[config.mk]
export PLATFORM = ihp-sg13g2
export DESIGN_NAME = rca16_seq_ctrl
export DESIGN_NICKNAME = d
export VERILOG_FILES = /design/src/rtl/rca16_seq_ctrl.sv
export SDC_FILE = /design/constraint.sdc
export NUM_CORES = 1
export LEC_CHECK = 0
export BUFFER_PORTS_ARGS = -buffer_cell sg13g2_buf_4
export CAP_MARGIN = 25
export CORE_MARGIN = 18
export CORE_UTILIZATION = 40
export DETAILED_ROUTE_END_ITERATION = 7
export MAX_ROUTING_LAYER = Metal4
export PLACE_DENSITY = 0.69
export SLEW_MARGIN = 10
export SYNTH_ARGS = -nofsm -noshare
export SYNTH_HDL_FRONTEND = slang
export SYNTH_SLANG_ARGS = --single-unit
[constraint.sdc]
create_clock -name clk -period 2 [get_ports clk]
set_input_delay 0.4 -clock clk [delete_from_list [all_inputs] [get_ports clk]]
set_output_delay 0.4 -clock clk [all_outputs]
set_load 0.01 [all_outputs]
[src/rtl/rca16_seq_ctrl.sv]
// Sequencer feeding a ripple-carry adder: registers operands, waits SETTLE cycles, captures sum/cout/ovf.
// Optional accumulate mode (add_a from last captured sum) enabled by defining RCA_ACC_EN.
module rca16_seq_ctrl #(
  parameter int WIDTH  = 16,
  parameter int SETTLE = 4
) (
  input  logic             clk,
  input  logic             rst_n,
`ifdef RCA_ACC_EN
  input  logic             in_acc,
`endif
  input  logic             in_valid,
  output logic             in_ready,
  input  logic [WIDTH-1:0] in_a,
  input  logic [WIDTH-1:0] in_b,
  input  logic             in_cin,
  output logic [WIDTH-1:0] add_a,
  output logic [WIDTH-1:0] add_b,
  output logic             add_cin,
  input  logic [WIDTH-1:0] add_sum,
  input  logic             add_cout,
  output logic             out_valid,
  input  logic             out_ready,
  output logic [WIDTH-1:0] out_sum,
  output logic             out_cout,
  output logic             out_ovf,
  output logic             busy
);

  localparam int SET_EFF = (SETTLE < 1) ? 1 : SETTLE;
  localparam int CW      = (SET_EFF + 1 > 2) ? $clog2(SET_EFF + 1) : 1;
  localparam logic [CW-1:0] CNT_LOAD = CW'(SET_EFF - 1);
  localparam logic [CW-1:0] CNT_ONE  = CW'(1);

  typedef enum logic [1:0] {ST_IDLE, ST_SETTLE, ST_DONE} state_t;

  state_t          state_q, state_d;
  logic [CW-1:0]   cnt_q;
  logic            accept, capture;
  logic [WIDTH-1:0] sel_a;

`ifdef RCA_ACC_EN
  logic [WIDTH-1:0] acc_q;
  assign sel_a = in_acc ? acc_q : in_a;

  always_ff @(posedge clk or negedge rst_n) begin
    if (!rst_n)       acc_q <= '0;
    else if (capture) acc_q <= add_sum;
  end
`else
  assign sel_a = in_a;
`endif

  always_ff @(posedge clk or negedge rst_n) begin
    if (!rst_n) state_q <= ST_IDLE;
    else        state_q <= state_d;
  end

  always_comb begin
    state_d = state_q;
    accept  = 1'b0;
    capture = 1'b0;
    case (state_q)
      ST_IDLE: begin
        if (in_valid) begin
          accept  = 1'b1;
          state_d = ST_SETTLE;
        end
      end
      ST_SETTLE: begin
        if (cnt_q == '0) begin
          capture = 1'b1;
          state_d = ST_DONE;
        end
      end
      ST_DONE: begin
        if (out_ready) state_d = ST_IDLE;
      end
      default: state_d = ST_IDLE;
    endcase
  end

  assign in_ready  = (state_q == ST_IDLE);
  assign busy      = (state_q != ST_IDLE);
  assign out_valid = (state_q == ST_DONE);

  // add_* deliberately keep their value in IDLE so the adder does not toggle.
  always_ff @(posedge clk or negedge rst_n) begin
    if (!rst_n) begin
      add_a    <= '0;
      add_b    <= '0;
      add_cin  <= 1'b0;
      cnt_q    <= '0;
      out_sum  <= '0;
      out_cout <= 1'b0;
      out_ovf  <= 1'b0;
    end else begin
      if (accept) begin
        add_a   <= sel_a;
        add_b   <= in_b;
        add_cin <= in_cin;
        cnt_q   <= CNT_LOAD;
      end else if (state_q == ST_SETTLE && cnt_q != '0) begin
        cnt_q <= cnt_q - CNT_ONE;
      end
      if (capture) begin
        out_sum  <= add_sum;
        out_cout <= add_cout;
        out_ovf  <= (add_a[WIDTH-1] == add_b[WIDTH-1]) &&
                    (add_sum[WIDTH-1] != add_a[WIDTH-1]);
      end
    end
  end

endmodule

Word level (Yosys, flattened, before mapping)
Cells that the tools add are included.
{"block": "totals", "regBits": 56}
{"block": "op_classes", "n_eq_ne": 7, "mux": 10, "n_reduce_logical": 8, "addsub": 1}
{"cell": "2-to-1 mux 2 bit", "count": 3}
{"cell": "2-to-1 mux 3 bit", "count": 2}
{"cell": "case mux 2 bit (3 select lines)", "count": 1}
{"cell": "2-to-1 mux 1 bit", "count": 4}
{"cell": "!= test 2 bit (second input constant)", "count": 2}
{"cell": "nonzero test 2 bit", "count": 2}
{"cell": "zero test 3 bit", "count": 1}
{"cell": "AND reduction 3 bit", "count": 1}
{"cell": "nonzero test 3 bit", "count": 1}
{"cell": "subtractor 3 x 1 -> 3 bit (second input constant)", "count": 1}
{"cell": "equality test 2 x 1 -> 1 bit (second input constant)", "count": 1}
{"cell": "equality test 2 bit (second input constant)", "count": 1}
{"cell": "logical AND 1 bit", "count": 2}
{"cell": "zero test 2 bit", "count": 1}
{"cell": "!= test 2 x 1 -> 1 bit (second input constant)", "count": 1}
{"cell": "equality test 1 bit", "count": 1}
{"cell": "!= test 1 bit", "count": 1}

Depth between registers and ports, before layout
Gate-level depths: netlist (run 1).
{"block": "logic_depth", "ltp_word": 4, "ltp_mapped": 6}

Least setup slack after synthesis (run 1)
No wires, ideal clock.
{"block": "synth_timing", "kind": "reg2reg", "from": "register state_q[0]", "to": "register out_sum[10]", "stages_incl_launch_ff": 6, "n_path_buf": 2, "synth_period_minus_slack_ns": 0.917, "arrival_time_ns": 0.799, "required_ns": 1.882, "path_slack_ns": 1.083, "setup_ns": 0.118, "path_cell_list": "dfrbpq_1 nor2b_2 nand2_2 buf_8 buf_8 mux2_1"}
{"block": "synth_via", "elab_chain_cells": 2}
{"item": "start: declaration", "line": "37", "rtl": "state_t state_q, state_d;"}
{"item": "start signal: assignment", "line": "56", "rtl": "else state_q <= state_d;"}
{"item": "equality test 2 x 1 -> 1 bit", "line": "63", "rtl": "case (state_q)"}
{"item": "2-to-1 mux 1 bit", "line": "63"}
{"item": "end signal: assignment", "line": "107", "rtl": "out_sum <= add_sum;"}
{"item": "end: declaration", "line": "24", "rtl": "output logic [WIDTH-1:0] out_sum,"}
No other way between the ends.
A chain may end at the register's enable or synchronous reset.

Worst setup path in the final report (run 1)
{"block": "layout_timing", "from": "register state_q[1]", "to": "output out_valid"}
{"block": "layout_via", "elab_chain_cells": 1}
{"item": "equality test 2 bit", "line": "85", "rtl": "assign out_valid = (state_q == ST_DONE);"}
{"item": "end: declaration", "line": "22", "rtl": "output logic out_valid,"}
No other way between the ends.

==> results of run 1 <==
-- cells by family (layout without fill, tap and decap cells) --
family                 Yosys count  count (layout)
AO/OA/AOI/OAI                    8               8
buffers and inverters           11             136
flip-flops                      56              56
multiplexers                    52              52
AND/OR/NAND/NOR                 16              16
-- state kept, by name (all words and copies together) (netlist names) --
| name | flops |
|---|---|
| out_sum | 16 |
| add_cin | 1 |
| out_ovf | 1 |
| add_a | 16 |
| add_b | 16 |
| state_q | 2 |
| out_cout | 1 |
| cnt_q | 3 |
-- power groups by stage --
| stage | clock network [mW] | registers (mW) | logic, mW |
|---|---|---|---|
| floorplan | 0 | 2.56 | 0.631 |
| global placement | 0 | 2.51 | 1.48 |
| detailed placement | 0 | 2.51 | 1.50 |
| CTS | 0.403 | 2.49 | 1.51 |
| global route | 0.442 | 2.54 | 1.58 |
| finish | 0.386 | 2.48 | 1.48 |
-- worst max-delay path, cell delays in order, from the launching register on --
cell and delay [ps]:
dfrbpq_1 290, nand2_1 120, inv_1 50, buf_4 90
-- cell type report --
cell class / instances / area, µm²
clock buffer: 9 / 131
fill: 500 / 4140
inverter: 6 / 56.2
multi-input combinational: 76 / 1180
sequential: 56 / 2740
timing repair buffer: 121 / 1650
-- worst max path at each step --
| stage | to | startpoint | depth (start not counted) |
|---|---|---|---|
| 2_1_floorplan | out_sum[10] | state_q[0] | 5 |
| 3_3_place_gp | out_sum[0] | rst_n | 3 |
| 3_5_place_dp | add_b[1] | in_valid | 4 |
| 4_1_cts | out_valid | state_q[1] | 3 |
| 5_1_grt | out_valid | state_q[1] | 3 |
| 6_report | out_valid | state_q[1] | 3 |
-- Yosys cell counts (all sizes together) (2+ instances only) --
| cell type | number | area [µm²] |
|---|---|---|
| dfrbpq | 56 | 2740 |
| mux2 | 52 | 949 |
| inv | 6 | 56.2 |
| o21ai | 6 | 54.4 |
| buf | 5 | 118 |
| nand2 | 4 | 39.9 |
| nor2b | 3 | 30.8 |
| a21oi | 2 | 18.1 |
| and2 | 2 | 18.1 |
| nand3 | 2 | 18.1 |
| nor2 | 2 | 14.5 |
-- cells in the final DEF (no fill, tap or decap) --
master,instances
buf_4,116
nand2b_1,1
nor2_1,2
o21ai_1,6
inv_1,3
mux2_1,49
inv_4,2
nand3_1,2
nand3b_1,1
nor2b_1,2
nor2b_2,1
nand2_2,3
mux2_2,3
dfrbpq_1,56
nand2_1,1
a21oi_1,2
and2_1,2
inv_8,1
buf_1,14
nor3_2,1
-- routing by layer --
metal   global-route usage  up-vias
Metal3               0.104        6
Metal5                   -        -
Metal2               0.149      657
Metal4                   0        0
Metal1                   -      794
==> impl.org, run 1 <==
** STA
- Transition time of the tightest slew-check pin :: 233 ps
- Clock skew on the completed layout was measured at 3.65 ps.
- Max transition margin :: 0.907
- Hold is met by 294 ps.
- Once routing completed, OpenROAD measured the worst setup slack at 822 ps.
- The number of max-fanout violations in the final report came to 0.
- Final hold violation count :: 0
- In the finished design, the share of the clock period the worst path needs comes to 0.589.
- Setup violators final :: 0
- Unrepaired setup endpoints after global routing :: false
- Total Neg Setup Slack :: 0 ps
- Maximum achievable frequency :: 0.849 GHz
- Final number of max-transition violations :: 0
- The clock period could shrink to 1180 ps.

** Synthesis
- Total number of yosys warnings :: 1
- After synthesis, the netlist uses 19 different library cells.
- Mapped Cells :: 143
- Xor/xnor share of the synthesized area :: 0
- Total standard cell area after synthesis :: 4100 µm²
- For this run, the leading register cell type out of synthesis is dfrbpq_1.
- Number of flip-flops and latches in the synthesized netlist :: 56
- The area fraction in compound gates after synthesis was 0.0177.
- Of the total synthesized cell area, the portion taken by AND, OR, NAND and NOR gates is 0.0390.
- Net Count, Synth :: 197
- Mux contribution to synthesized area :: 0.232
- Largest family of logic cells by synthesized area :: multiplexers
- Averaged over all synthesized cells, the footprint is 28.7 µm².
- The share of the Yosys chip area taken by registers is 0.669.

** Power
- Peak supply drop :: 8280 µV
- The design draws 4.34 mW.
- In this run the power spent charging and discharging nets is 0.946 mW.
- Total leakage power :: 311 nW
- The share of total power dissipated in combinational logic is 0.340.
- Fraction of power spent switching nets :: 0.218
- In this run the power density over the cells is 754 nW/µm².
- Of the total power, the clock network draws 0.089.
- Reg power frac :: 0.571
- Internal portion of total power :: 3.40 mW

** Run status
- The flow ran to the end, and the final reports show no timing, DRC or antenna violations.

** Cells and area
- The finished layout holds 268 standard cells, fillers aside.
- Net count of the finished layout :: 324
- Final Util :: 0.582
- The number of antenna diodes in the final layout is 0.
- With fillers left out, the area of the finished cells amounts to 5770 µm².
- Share of cells above drive strength 1 :: 0.474
- Compared with the post-synthesis result, the final layout area differs by 40.7%.

** Routing
- In the routed layout, each cell is associated on average with a via count of 5.44.
- Before antenna repair, the detailed router went through 4 iterations.
- DR WL Metal3 :: 3.98 mm
- In the final routing, the length of wire on Metal2 measures 4.34 mm.
- Initial detailed-routing violation count :: 63
- In the routed design, unresolved DRC markers number 0.
- Length of routed Metal4 wiring :: 12 µm
- Routed vias :: 1457
- The highest layer touched by signal routing is Metal4.
- Wires add up to 8.34 mm.
- Count of nets left with antenna violations after detail routing :: 0
- Average routed wire per standard cell :: 31.1 µm

** Clocking
- Total clock sinks :: 56
- Hold repair after CTS inserted 0 buffers.
- Num CTS Buffers :: 9
- CTS built an H-tree with a depth of 3.
- Setup repair bufs after CTS :: 0
- Clock transition time at the flip-flop clock pins of the worst setup and hold paths :: 50 ps
- For the worst-skew pair, the clock arrives at the later sink with an insertion delay of 230 ps.
- The number of gates resized after CTS was 0.
- The cell sitting at the root of the clock tree is a buf_4.
- Maximum clock insertion buffer count :: 2
- CTS tree :: done

** Worst setup path
- Type of the worst setup path :: flip-flop to output pin
- Kind of capture point of the worst setup path :: output pin
- Cells on worst reg2reg path :: 4
- The worst register-to-register path ends at out_sum[11].
- For the worst setup path, the data required time is 1600 ps.
- In this run the critical register-to-register path is launched from state_q[0].
- Of all nets on the critical path, the largest fanout is 7.
- The worst setup path is launched from a flip-flop.
- Data arrives at the worst endpoint at 780 ps.
- In this run the register-to-register setup slack is 860 ps.

** Hold path
- Worst hold stages :: 2
- Hold Path Sink :: cnt_q[2]
- Worst hold start :: cnt_q[2]
- In this run the worst hold path is classified as flip-flop to flip-flop.

** Die
- Horizontal die dimension :: 137 µm
- The die covers 18800 µm².
- Measured along the y axis, the die boundary spans 137 µm.
- The floorplan has 26 rows.
- Starting utilization of the core area :: 0.414
- After floorplanning, the core was sized to cover 9910 µm².
- The design received a total of 0 well taps at floorplan.
- During I/O placement, the number of pins put on the boundary was 108.

** Flow run
- The tool flagged a number of max-cap violations equal to 0.

** Placement
- Final weighted congestion in routability-driven placement :: 0.695
- Number of placed instances, taps included :: 259
- The placed instances occupy a cell area of 5640 µm².
- Half-perimeter wire length of the detailed placement result :: 6.97 mm
- Setup WS pre-CTS :: 848 ps
- In this run the tool buffered the top-level ports with 107 buffer cells.

** Global routing
- The initial antenna violation count was 0.
- Vias in the first global route :: 1656
- For this run, the total global-route usage over all layers was measured as 0.0861.
- Remaining global-route overflow :: 0
- Entering global routing, the biggest net connects 9 pins.
- Wire length of the first global-routing pass :: 12.5 mm
Note: power is estimated with default switching activity, not from simulation.
==> inputs of run 2 (changes only) <==
--- a/config.mk
+++ b/config.mk
@@ -5,13 +5,14 @@
 export SDC_FILE = /design/constraint.sdc
 export NUM_CORES = 1
 export LEC_CHECK = 0
+export ABC_AREA = 1
 export BUFFER_PORTS_ARGS = -buffer_cell sg13g2_buf_4
 export CAP_MARGIN = 25
 export CORE_MARGIN = 18
 export CORE_UTILIZATION = 40
 export DETAILED_ROUTE_END_ITERATION = 7
 export MAX_ROUTING_LAYER = Metal4
-export PLACE_DENSITY = 0.69
+export PLACE_DENSITY = 0.72
 export SLEW_MARGIN = 10
 export SYNTH_ARGS = -nofsm -noshare
 export SYNTH_HDL_FRONTEND = slang
==> constraint.sdc (replaced) <==
create_clock -name clk -period 1 [get_ports clk]
set_input_delay 0.2 -clock clk [delete_from_list [all_inputs] [get_ports clk]]
set_output_delay 0.2 -clock clk [all_outputs]
set_load 0.01 [all_outputs]
==> run 2 against run 1 <==
Compared with the run above:
- routed wire length increased by 3.7%
- global-route usage is 0.14 points higher
- critical path type unchanged
- register-to-register slack got worse by 750 ps
- design area increased by 5.0%
- via count is 31% higher
- non-clock buffer count grew 17
- critical endpoint unchanged
- clock-buffer cell count unchanged
- clock power grew 99%
- highest routed layer unchanged
- synthesized cell count up 74%
- clock skew rose by 1.3 ps
- cell count up 44%
==> impl.org, run 2 <==
** Run status
- The flow ran to the end, and the final reports show no timing, DRC or antenna violations.

** STA
- The worst-case clock skew was 4.90 ps (+1.25 ps).
- Total Neg Setup Slack :: 0 ps (unchanged)
- The final number of max-transition violations is 0 (unchanged).
- Transition time of the tightest slew-check pin :: 221 ps (-11.3 ps)
- Max transition margin :: 0.912 (+0.00452)
- Dividing the final minimum period by the clock period gives 0.899.
- Derived from the worst setup path, the maximum achievable clock frequency is 1.11 GHz.
- The hold violation count in the final report was 0 (unchanged).
- The post-layout worst setup margin came to 101 ps (-720 ps).
- Minimum clock period after layout :: 899 ps
- Max-fanout violation count :: 0 (unchanged)
- Setup violators final :: 0 (unchanged)
- Unrepaired setup endpoints after global routing :: false

** Global routing
- The via count of the first global-routing pass came to 2034 (+23%).
- The global routing usage summed across all routing layers is 0.0875 (+0.00142).
- The aggregate global routing overflow was 0 (unchanged).
- Largest net degree at the start of global routing :: 9 (unchanged)
- Wire length of the first global-routing pass :: 13.4 mm (+6.9%)
- The initial antenna violation count is 0 (unchanged).

** Cells and area
- Leading cell types in the layout, fill and taps excluded :: 117 x buf_4, 57 x inv_1, 55 x nand2_1, 55 x dfrbpq_1, 48 x o21ai_1
- Leaving out fill and tap cells, the most frequent cell in the layout is buf_4.
- Filler cell count :: 533 (+6.6%)
- The utilization after layout came to 0.602 (+0.0203).
- The count of inserted antenna diode cells is 0 (unchanged).
- The net total in the final layout was 441 (+36%).
- The fraction of layout cells with a size suffix above 1 is 0.345 (-0.128).
- Area growth from synthesis to layout :: 43.4%
- The post-route cell area came to 6050 µm² (+5.0%).
- The largest registers in the layout are add_a x16, add_b x16, out_sum x16.

** Routing
- Average routed wire per standard cell :: 22.5 µm (-28%)
- Initial detailed-routing violation count :: 65 (+3.2%)
- Post-detailed-route DRC marker count :: 0 (unchanged)
- The number of detailed-routing iterations run before antenna repair came to 4 (unchanged).
- Count of nets left with antenna violations after detail routing :: 0 (unchanged)
- Vias per cell :: 4.96 (-8.8%)
- The detailed-route via count came to 1909 (+31%).
- Total routed wirelength :: 8.64 mm (+3.7%)

** Power
- Fraction of power spent switching nets :: 0.246 (+0.0280)
- Internal portion of total power :: 6.31 mW (+86%)
- The share of total power in combinational logic came to 0.327 (-0.013).
- Peak supply drop :: 13600 µV (+64%)
- The static leakage power came to 295 nW (-4.9%).
- The clock group share of total power was 0.092 (+0.003).
- The total design power is 8.37 mW (+93%).
- Sw Pwr :: 2.06 mW (+120%)
- The register share of total power came to 0.581 (+0.010).
- The power per standard cell area came to 1380 nW/µm² (+83%).

** Worst setup path
- Kind of capture point of the worst setup path :: output pin
- Startpoint kind of the worst setup timing path :: flip-flop
- Tracing the worst setup path back leads to its startpoint at state_q[1].
- Ordered list of cells on the worst path :: inv_1 -> nor2_1 -> buf_4
- The critical path data arrival time came to 700 ps (-80 ps).
- The worst register-to-register path begins at state_q[0].
- Type of the worst setup path :: flip-flop to output pin
- Cell with the biggest individual delay on the critical path :: dfrbpq_1
- The highest net fanout along the worst path came to 3 (-4).
- The largest stage delay on the critical path is 220 ps (-70 ps).
- Cells on worst reg2reg path :: 6 (+2)
- Required time of the worst setup path :: 800 ps (-800 ps)

** Synthesis
- Unique cell type count in the Yosys netlist :: 14 (-5)
- Mapped Cells :: 249 (+74%)
- The per-instance average area after synthesis was 17.0 µm² (-41%).
- Number of flip-flops and latches in the synthesized netlist :: 56 (unchanged)
- Yosys instantiated no cell more often than inv_1.
- The commonest cells after synthesis are 57 x inv_1, 56 x dfrbpq_1, 55 x nand2_1.
- Yosys attributes the largest share of cell area to dfrbpq_1 65%, o21ai_1 10%, nand2_1 9.5%, inv_1 7.3%, buf_4 2.8%.
- The synthesized netlist net count came to 303 (+54%).
- The number of warnings printed during yosys synthesis came to 1 (unchanged).
- The fraction of the yosys area taken by sequential cells came to 0.650 (-0.0196).
- Cell taking the most area after synthesis :: dfrbpq_1
- Main flop type after synthesis :: dfrbpq_1
- Total standard cell area after synthesis :: 4220 µm² (+3.0%)
- The portion of synthesized cell area occupied by the leading cell type came to 0.650 (-0.0196).

** Placement
- The HPWL after detailed placement came to 7.37 mm (+5.8%).
- The routability congestion estimate from global placement was 0.661 (-4.9%).
- The number of port buffers came to 107 (unchanged).
- DP Area :: 5910 µm² (+4.9%)
- Setup WS pre-CTS :: 58.5 ps (-789 ps)

** Clocking
- Total clock sinks :: 56 (unchanged)
- Post-cts repair resize count :: 0 (unchanged)
- CTS tree :: done
- The tree is rooted in a buf_4.
- The maximum buffer depth of the clock tree came to 2 (unchanged).
- Skew-Pair Late Insertion Delay :: 220 ps (about the same)
- Num CTS Buffers :: 9 (unchanged)
- Maximum level of the CTS H-tree :: 3 (unchanged)
- The clock-pin slew reported for the worst setup and hold paths after clock tree synthesis is 50 ps (about the same).
- The number of setup buffers added after CTS was 0 (unchanged).
- Post-CTS Hold Buffers :: 0 (unchanged)

** Hold path
- Hold Crit Class :: input port to flip-flop
- Worst hold stages :: 3 (+1)
- The startpoint identified for the worst hold timing path is add_sum[7].

** Die
- The height of the die was 139 µm (+1.1%).
- Num ports :: 108 (unchanged)
- FP Rows :: 26 (unchanged)
- Number of tap cells inserted :: 0 (unchanged)
- The area enclosed by the die boundary is 19200 µm² (+2.2%).
- Core area :: 10000 µm² (+1.4%)
- The die width came to 139 µm (+1.1%).
- The starting density of the core came to 0.420 (+0.00645).

** Flow run
- The total of max-cap violations was 0 (unchanged).
-- run 2: layout make-up --
class	count	area [µm²]	share of cell area
clock buffers	9	131	0.0216
flip-flops and latches	56	2750	0.454
inverters	57	310	0.0513
multi-input cells	125	1030	0.170
repair buffers	138	1840	0.303
-- run 2: worst paths after layout --
| path | to | slack (ps) |
|---|---|---|
| setup / recovery | out_valid | 100 |
| hold / removal | out_sum[7] | 140 |
| setup reg to reg | out_sum[12] | 110 |
| hold reg to reg | add_a[11] | 290 |
| max in group asynchronous | cnt_q[1] | 510 |
| min in group asynchronous | out_sum[2] | 200 |
-- run 2: logic make-up (layout without fill, tap and decap cells) --
| logic type | count (synthesis) | in the layout | synth area share |
|---|---|---|---|
| simple gates | 72 | 72 | 0.129 |
| buf+inv | 68 | 204 | 0.106 |
| flops | 56 | 56 | 0.650 |
| compound gates | 53 | 53 | 0.115 |
-- run 2: power by group through the flow --
| stage | clock network [mW] | logic [mW] | registers (mW) |
|---|---|---|---|
| after floorplan | 0 | 0.953 | 5.01 |
| after global placement | 0 | 2.69 | 4.90 |
| after detailed placement | 0 | 2.78 | 4.91 |
| after CTS | 0.803 | 2.79 | 4.87 |
| after global routing | 0.883 | 3.02 | 4.95 |
| final | 0.770 | 2.74 | 4.86 |
-- run 2: stage by stage --
step,instances,hold WS [ps]
floorplan,249,266
global placement,376,280
detailed placement,376,283
CTS,385,129
global route,385,119
finish,385,142
-- run 2: routing by layer --
layer   GRT usage  wire length (µm)  up-vias
Metal5          -                 0        -
Metal4          0                93        0
Metal3     0.0886              3400       20
Metal2      0.174              5150      817
Metal1          -                 -     1072
-- run 2: critical path, delay by kind of cell, from the launching register on --
family	cells	cell delay [ps]
buffers and inverters	2	170
flip-flops	1	220
AND/OR/NAND/NOR	1	90
==> inputs of run 3 (changes only) <==
--- a/config.mk
+++ b/config.mk
@@ -9,10 +9,10 @@
 export BUFFER_PORTS_ARGS = -buffer_cell sg13g2_buf_4
 export CAP_MARGIN = 25
 export CORE_MARGIN = 18
-export CORE_UTILIZATION = 40
+export CORE_UTILIZATION = 44
 export DETAILED_ROUTE_END_ITERATION = 7
 export MAX_ROUTING_LAYER = Metal4
-export PLACE_DENSITY = 0.72
+export PLACE_DENSITY_LB_ADDON = 0.15
 export SLEW_MARGIN = 10
 export SYNTH_ARGS = -nofsm -noshare
 export SYNTH_HDL_FRONTEND = slang
==> run 3 against run 2 <==
Compared with the run above:
- sequential power hardly changed
- highest routed layer unchanged
- largest power group unchanged
- clock power down 0.6%
- core utilization up 5.3 points
- clock skew is 0.62 ps higher
- routed wire length down 5.1%
- clock-buffer cell count unchanged
- die area decreased by 6.8%
- setup slack lost 18 ps
==> impl.org, run 3 (synthesis results as in run 2) <==
** Placement
- Final weighted congestion in routability-driven placement :: 0.630 (-4.6%)
- Half-perimeter wire length of the detailed placement result :: 6.97 mm (-5.5%)
- The number of port buffers was 107 (unchanged).
- The post-placement cell area came to 5890 µm² (-0.28%).

** Clocking
- Clock transition time at the flip-flop clock pins of the worst setup and hold paths :: 50 ps (about the same)
- The tree is rooted in a buf_4.
- The maximum buffer depth of the clock tree was 2 (unchanged).
- The number of setup buffers added after CTS was 0 (unchanged).
- The total CTS buffers is 9 (unchanged).
- Total clock sinks :: 56 (unchanged)
- TritonCTS built the clock tree.
- Skew-Pair Late Insertion Delay :: 230 ps (about the same)
- The number of H-tree branching levels is 3 (unchanged).

** Worst setup path
- Data arrival time of the worst path :: 720 ps (+20 ps)
- Crit Path Max Fanout :: 3 (unchanged)
- R2r startpoint :: state_q[0]
- Startpoint kind of the worst setup timing path :: flip-flop
- STA classifies the critical path endpoint as an output pin.
- Required time of the worst setup path :: 800 ps (about the same)
- The critical path is of the flip-flop to output pin type.
- Crit path from :: state_q[1]

** Power
- Peak supply drop :: 12000 µV (-12%)
- Cell Pwr Density :: 1380 nW/µm² (-0.49%)
- Total leakage power :: 244 nW (-17%)

** Cells and area
- The largest registers in the layout are add_a x16, add_b x16, out_sum x16.
- Leaving out fill and tap cells, the most frequent cell in the layout is buf_4.
- The fraction of layout cells with a size suffix above 1 came to 0.340 (-0.00514).
- The net total in the final layout came to 438 (-0.68%).
- The count of inserted antenna diode cells was 0 (unchanged).
- Compared with the post-synthesis result, the final layout area differs by 42.8%.
- Non-Filler Cell Area, Final :: 6030 µm² (-0.36%)
- In the layout the commonest cells are 118 x buf_4, 57 x inv_1, 56 x dfrbpq_1.

** Global routing
- Wire length of the first global-routing pass :: 12.8 mm (-4.5%)
- Aggregate global-route resource usage :: 0.0918 (+0.00429)
- The Metal4 usage in global routing is 0 (unchanged).
- The initial antenna violation count was 0 (unchanged).
- Routing layer with the top usage in global route :: Metal2
- The Metal3 capacity usage during global routing came to 0.0939 (+0.00533).
- The Metal2 track demand over resource is 0.181 (+0.00723).
- The aggregate global routing overflow is 0 (unchanged).
- Largest net degree at the start of global routing :: 9 (unchanged)
- The via count of the first global-routing pass is 1973 (-3.0%).

** STA
- Final number of max-transition violations :: 0 (unchanged)
- Final hold violation count :: 0 (unchanged)
- The summed negative setup slack over all endpoints is 0 ps (unchanged).
- Max transition margin :: 0.936 (+0.0244)
- Setup repair after global routing left no endpoint under its margin.
- The peak clock frequency supported by timing is 1.09 GHz (-1.9%).
- The time the worst path needs with I/O delays and setup came to 916 ps (+17.8 ps).
- Final worst clock skew :: 5.52 ps (+0.617 ps)
- The final count of negative-setup-slack endpoints came to 0 (unchanged).
- The final worst-path cycle share was 0.916 (+0.0178).
- The number of max-fanout violations in the final report was 0 (unchanged).
- The slew of the pin with the lowest slew margin came to 160 ps (-61.1 ps).

** Die
- The I/O pin count was 108 (unchanged).
- Height of the chip :: 134 µm (-3.4%)
- Horizontal die dimension :: 134 µm (-3.4%)
- The starting density of the core came to 0.459 (+0.0383).
- Die footprint :: 17900 µm² (-6.8%)
- The tap cell instance count was 0 (unchanged).
- FP Rows :: 25 (-3.8%)
- The area of the core was 9210 µm² (-8.4%).

** Routing
- The aggregate routed wire length was 8.20 mm (-5.1%).
- The number of DRC markers in iteration 0 came to 83 (+28%).
- The routed length per placed instance is 21.5 µm (-4.4%).
- The average via count per standard cell was 4.76 (-4.0%).
- DRT Pass-1 Iters :: 4 (unchanged)
- The number of design rule violations left after detail routing is 0 (unchanged).
- The detailed-route via count is 1819 (-4.7%).
- The number of routed nets with antenna violations was 0 (unchanged).

** Run status
- Result of the run :: completed

** Flow run
- MaxCap Viol Count :: 0 (unchanged)

** Hold path
- Hold Crit Class :: input port to flip-flop
- In this run the most critical hold path is launched from add_sum[5].
[run 3: cell types whose count changed in the layout (fill, tap and decap cells not counted)]
cell      delta
buf_2        -3
buf_4        +1
dfrbpq_2     -1
buf_1        -1
dfrbpq_1     +1
[run 3: through the flow]
stage                util  power [mW]  instances  hold slack (ps)  worst slack, ps
CTS                 0.654        8.41        382              126             68.1
global route        0.655        8.80        382              108             12.6
global placement    0.640        7.57        373              280              105
floorplan               -        5.96        249              266              242
detailed placement  0.640        7.65        373              281             72.8
finish              0.655        8.30        382              136             83.6
[run 3: final cells by class]
type / instances / area (µm²)
Sequential cell: 56 / 2740
Timing Repair Buffer: 135 / 1820
Multi-Input combinational cell: 125 / 1030
Inverter: 57 / 310
Clock buffer: 9 / 131
Fill cell: 468 / 3180
[run 3: final timing paths]
check	end	slack, ps	depth (start not counted)
min reg2reg	out_ovf	290	2
min in group asynchronous	add_b[12]	180	1
max reg2reg	out_sum[12]	90	6
max in group asynchronous	out_sum[14]	540	3
min	out_sum[5]	140	3
max	out_valid	80	3
[run 3: what timing repair did]
action	CTS	global route
endpoints found under the setup margin	0	5
hold buffers	0	0
resized for setup	0	3
[run 3: worst max-delay path, cell delays in order, from the launching register on]
cell,delay [ps]
dfrbpq_1,220
inv_1,50
nor2_1,90
buf_4,120
[run 3: routing by layer]
metal | part of all wire | routed length (µm) | vias up
Metal3 | 0.40 | 3270 | 6
Metal2 | 0.60 | 4930 | 748
Metal5 | 0 | 0 | -
Metal4 | 0.00085 | 7 | 0
Metal1 | - | - | 1065
[run 3: power breakdown]
part	total, mW	internal (mW)	switching, mW
registers	4.86	4.48	0.377
logic	2.67	1.48	1.19
clock network	0.765	0.332	0.433
